**src/rtl/fetch_stage.sv**
```systemverilog
// Instruction-fetch stage: owns the PC, keeps one instruction-memory request open at a time,
// and feeds {instr, incPC, valid} to IF/ID. It takes redirects from execute and stops fetching after HALT.
module fetch_stage #(
  parameter logic [15:0] RESET_PC  = 16'h0000,
  parameter logic [15:0] NOP_INSTR = 16'h0800,
  parameter logic [4:0]  HALT_OPC  = 5'b00000
) (
  input  logic        clk,
  input  logic        rst,
  input  logic        redirect,
  input  logic [15:0] newPC,
  input  logic        stall,
  output logic        imem_req,
  output logic [15:0] imem_addr,
  input  logic [15:0] imem_rdata,
  input  logic        imem_ready,
  output logic [15:0] instr_out,
  output logic [15:0] incPC_out,
  output logic        valid_out,
  output logic        halted
);

  typedef enum logic [1:0] {
    FETCH,
    DROP,
    HALTED
  } state_t;

  state_t      state;
  logic [15:0] pc;
  logic [15:0] drop_addr;
  logic [15:0] pc_plus2;
  logic        req_open;

  assign pc_plus2 = pc + 16'd2;

  always_comb begin
    req_open = 1'b0;
    case (state)
      FETCH:   req_open = ~stall;
      DROP:    req_open = 1'b1;
      default: req_open = 1'b0;
    endcase
  end

  // Reset pulls the strobe down at once, so the memory can abandon a request in flight.
  assign imem_req  = req_open & ~rst;
  assign imem_addr = (state == DROP) ? drop_addr : pc;

  always_ff @(posedge clk or posedge rst) begin
    if (rst) begin
      state     <= FETCH;
      pc        <= RESET_PC;
      drop_addr <= RESET_PC;
      instr_out <= NOP_INSTR;
      incPC_out <= 16'h0000;
      valid_out <= 1'b0;
      halted    <= 1'b0;
    end else if (redirect) begin
      pc        <= newPC & 16'hFFFE;
      valid_out <= 1'b0;
      instr_out <= NOP_INSTR;
      halted    <= 1'b0;
      // An unanswered request still has to drain at its old address before a new one goes out.
      if (req_open && !imem_ready) begin
        state     <= DROP;
        drop_addr <= imem_addr;
      end else begin
        state <= FETCH;
      end
    end else begin
      case (state)
        FETCH: begin
          if (!stall) begin
            if (imem_ready) begin
              instr_out <= imem_rdata;
              incPC_out <= pc_plus2;
              valid_out <= 1'b1;
              pc        <= pc_plus2;
              if (imem_rdata[15:11] == HALT_OPC) begin
                state  <= HALTED;
                halted <= 1'b1;
              end
            end else begin
              valid_out <= 1'b0;
              instr_out <= NOP_INSTR;
            end
          end
        end
        DROP: begin
          if (imem_ready) state <= FETCH;
        end
        HALTED: begin
          if (!stall) begin
            valid_out <= 1'b0;
            instr_out <= NOP_INSTR;
          end
        end
        default: state <= FETCH;
      endcase
    end
  end

endmodule
```
**config.mk**
```make
export PLATFORM = asap7
export DESIGN_NAME = fetch_stage
export DESIGN_NICKNAME = d
export VERILOG_FILES = /design/src/rtl/fetch_stage.sv
export SDC_FILE = /design/constraint.sdc
export NUM_CORES = 1
export LEC_CHECK = 0
export CAP_MARGIN = 25
export CORE_UTILIZATION = 50
export CORNER = BC
export DETAILED_ROUTE_END_ITERATION = 12
export DONT_BUFFER_PORTS = 1
export HOLD_SLACK_MARGIN = 8.0
export PLACE_DENSITY_LB_ADDON = 0.1
export SYNTH_ARGS = -nofsm -noshare
export SYNTH_HDL_FRONTEND = slang
export SYNTH_SLANG_ARGS = --single-unit
```
**constraint.sdc**
```tcl
# times in ps, capacitances in fF
create_clock -name clk -period 320 [get_ports clk]
set_input_delay 64 -clock clk [delete_from_list [all_inputs] [get_ports clk]]
set_output_delay 64 -clock clk [all_outputs]
set_load 2 [all_outputs]
```
### Word level (Yosys, flattened, before mapping)

Cells that the tools add are included.
Widths: inputs -> output; s select.

| storage, ports and cells | value |
|---|---|
| flip-flop bits (word level) | 68 |
| logic and storage cells | 63 |
| output and inout bits | 51 |

| operators by class | value |
|---|---|
| equal/unequal tests | 9 |
| reduce and logical (&&, ||, !) cells | 14 |
| $add $sub $neg | 1 |
| bitwise logic cells | 4 |
| muxes and demuxes | 28 |

Operators by type and width:

| operator | count |
|---|---|
| $mux 16 | 9 |
| $pmux 16 s2 | 1 |
| $add 16x2->16 const B | 1 |
| $ne 3x3->1 const B | 5 |
| $mux 1 | 10 |
| $mux 2 | 5 |
| $reduce_and 4->1 | 2 |
| $pmux 2 s3 | 1 |
| $reduce_and 3->1 | 2 |
| $reduce_bool 2->1 | 3 |
| $logic_not 5->1 | 1 |
| $reduce_and 5->1 | 1 |
| $ne 2x2->1 const B | 2 |
| $pmux 1 s2 | 2 |
| $not 1->1 | 3 |
| $reduce_bool 3->1 | 1 |
| $eq 2x1->1 const B | 1 |
| $eq 2x2->1 const B | 1 |
| $logic_not 2->1 | 1 |
| $reduce_and 2->1 | 1 |
| $and 1x1->1 | 1 |
| $logic_and 1x1->1 | 1 |
| $logic_not 1->1 | 1 |

### Logic depth before layout (Yosys ltp)

| logic depth | value |
|---|---|
| depth after elaboration | 6 |
| mapped depth | 7 |
| depth with buffers taken out | 4 |

### Worst setup path before layout

OpenSTA, ideal clock, no wires.

| path | value |
|---|---|
| path type | input-to-output |
| from | in rst |
| to | out imem_req |
| path buffers | 0 |
| data required time | 256.0 ps |
| setup slack | 4.4 ps |
| data arrival time | 251.6 ps |
| stages on the path | 2 |
| cell sequence | INVx1 -> AND3x1 |

| between the ends | value |
|---|---|
| longest elaborated chain between the ends | 2 |

RTL lines:

| element | RTL line | RTL |
|---|---|---|
| start, declared | 9 | `input logic rst,` |
| $not 1->1 | 47 | `assign imem_req = req_open & ~rst;` |
| $and 1x1->1 | 47 |  |
| end, declared | 13 | `output logic imem_req,` |

No other way between the ends.

### Worst setup path after layout

| path | value |
|---|---|
| from | reg state[1] |
| to | out imem_addr[0] |

| between the ends | value |
|---|---|
| longest elaborated chain between the ends | 2 |

RTL lines:

| element | RTL line | RTL |
|---|---|---|
| start, declared | 29 | `state_t state;` |
| start signal, assigned | 52 | `state <= FETCH;` |
| start signal, assigned | 66 | `state <= DROP;` |
| start signal, assigned | 69 | `state <= FETCH;` |
| $eq 2x1->1 | 48 | `assign imem_addr = (state == DROP) ? drop_addr : pc;` |
| $mux 16 | 48 |  |
| end, declared | 14 | `output logic [15:0] imem_addr,` |

No other way between the ends.

==> run metrics <==
Yosys cell types=32; DR WL M3=515 um; worst min path class=in -> reg; CTS root buf=BUFx2; Clk Latency, worst-skew pair=46 ps; DIE WIDTH=12.12 um; I/O pin count=88; postcts setup bufs=0; CP required=256 ps; Starting Density=0.5080; drt drc=0; routed wire length=1070 um; core area=100.9 um^2; CTS Buf Count=9; RSZ-0062 raised after global routing=false; row count=37; largest net degree at the start of global routing=66; nets=442; Final Instance Area=56.32 um^2; WL/cell=2.211 um; top-count cell post-synth=DFFASRHQNx1; Synth top area share=0.4882; ys flop type=DFFASRHQNx1; clock sinks=66; FF+latch count, synth=66; Seq/Total Area, Yosys=0.4882; Synth top cells by count=66 x DFFASRHQNx1, 41 x INVx1, 28 x AO21x1; H-tree levels=3; # fillers=580; Vias/cell=7.221; ratio of cells with drive above 1 in the final layout=0.1683; WL M2=373 um; CTS tree=built; CTS resizes=0; static leakage power=23.87 nW; final hold violation count=0; Post-Syn Area=51.25 um^2; CTS max path bufs=2; maxcap violations=0; measured slew at the worst slew-check pin=164.6 ps; Setup Viol. Count Final=0; input/output buffers=0; PwrDens=13,070 nW/um^2; number of global-route vias before repair=3,258; Post-Synthesis Cells=350; Critical Path AT=229 ps; Slew headroom=0.4856; first-pass GRT wire length=1670 um; Tcrit/Tclk final=0.9156; Mean Syn Cell Area=0.1464 um^2; crit end category=output pin; diodes inserted=0; Async S/R FF share, synth=1.000; status=complete, no violations; RePlAce Congestion=0.5646; GRT Residual Overflow=0; Synth area leader=DFFASRHQNx1; dpl hpwl=753 um; M4 Routed Length=111 um; crit path time final=293.0 ps; Slew Viols, Final=0; CP startpoint kind=flop; Post-CTS Hold Fix Bufs=1; f_max=3413 MHz; Total GRT Usage=0.09028; DRT iter0 DRCs=106; Yosys Warn Count=1; total power=0.7363 mW; final setup skew=3.582 ps; Setup TNS=0 ps; Layout Area Growth over Synthesis=9.900%; top cells by area, synth=DFFASRHQNx1 49%, AO21x1 4.8%, AND3x1 3.8%; clock slew seen by the registers of the worst setup and hold paths=25 ps; DR vias=3,495; Die ar.=147.0 um^2; Post-DP Area=54.46 um^2; chip height=12.12 um; Setup CP Type=reg -> out; drt first pass iters=3; CP max FO=15; Post-DRT Antenna Nets=0; VDD IR max=4076 uV
routing by layer:
| metal | track usage | vias up | part of all wire |
|---|---|---|---|
| M7 | 0 | - | 0 |
| M6 | 0 | 0 | 0 |
| M5 | 0.04336 | 0 | 0.065 |
| M4 | 0.03816 | 59 | 0.10 |
| M3 | 0.1741 | 212 | 0.48 |
| M2 | 0.1916 | 1975 | 0.35 |
| M1 | - | 1249 | - |
cell type report:
| class | count | area (um^2) | share of cell area |
|---|---|---|---|
| Clock inverter | 3 | 0.2333 | 0.004142 |
| Inverter | 41 | 1.808 | 0.03210 |
| Timing Repair Buffer | 10 | 0.8311 | 0.01476 |
| Sequential cell | 66 | 25.02 | 0.4442 |
| Clock buffer | 13 | 1.414 | 0.02511 |
| Multi-Input combinational cell | 210 | 21.93 | 0.3893 |
| Tie cell | 67 | 2.931 | 0.05203 |
| Tap cell | 74 | 2.158 | 0.03831 |
cells by family (layout without fill, tap and decap cells):
family | after synthesis | after routing | share of synthesized area
simple gates | 104 | 104 | 0.1846
buf+inv | 72 | 67 | 0.08222
other cells | 2 | 67 | 0.001707
compound gates | 98 | 98 | 0.2182
xor+xnor | 8 | 8 | 0.02504
flops | 66 | 66 | 0.4882
power breakdown:
part           internal, mW  total [mW]  switching [mW]
Clock                 0.106       0.219           0.114
Sequential            0.296       0.338          0.0420
Combinational        0.0787       0.179           0.100
Total                 0.480       0.736           0.256
metrics by stage:
stage / utilization / worst slack, ps / hold slack (ps) / cells
5_1_grt: 0.5583 / 15.26 / 9.216 / 484
2_1_floorplan: - / 4.369 / 36.87 / 415
3_3_place_gp: 0.5398 / 81.75 / 38.02 / 465
4_1_cts: 0.5569 / 27.45 / 10.26 / 482
3_5_place_dp: 0.5398 / 81.20 / 38.59 / 465
6_report: 0.5583 / 27.02 / 13.70 / 484
sequential cells by signal, indices dropped and copies added (netlist names):
signal     flops
drop_addr     16
halted         1
incPC_out     15
instr_out     16
pc            15
state          2
valid_out      1
final timing paths:
path	startpoint	to	slack (ps)	cells after the start
max in group asynchronous	rst	instr_out[11]	170	4
max reg2reg	state[1]	pc[13]	82	4
min	redirect	halted	14	1
max	state[1]	imem_addr[0]	27	3
min reg2reg	drop_addr[0]	drop_addr[0]	39	1
min in group asynchronous	rst	incPC_out[11]	24	3
cells in the final DEF (no fill, tap or decap), types with 14 or more instances in the layout:
master       instances
TIEHIx1             66
AO32x1              15
AND3x1              22
NOR2x1              22
INVx1               40
NAND2x1             14
DFFASRHQNx1         66
AND2x2              15
AO21x1              28
AOI21x1             16
critical path: stages (launching register included):
cell         delay, ps
DFFASRHQNx1         79
NAND2x1             48
BUFx3               32
NOR2x1              17
Power figures use the tool's default switching activity.
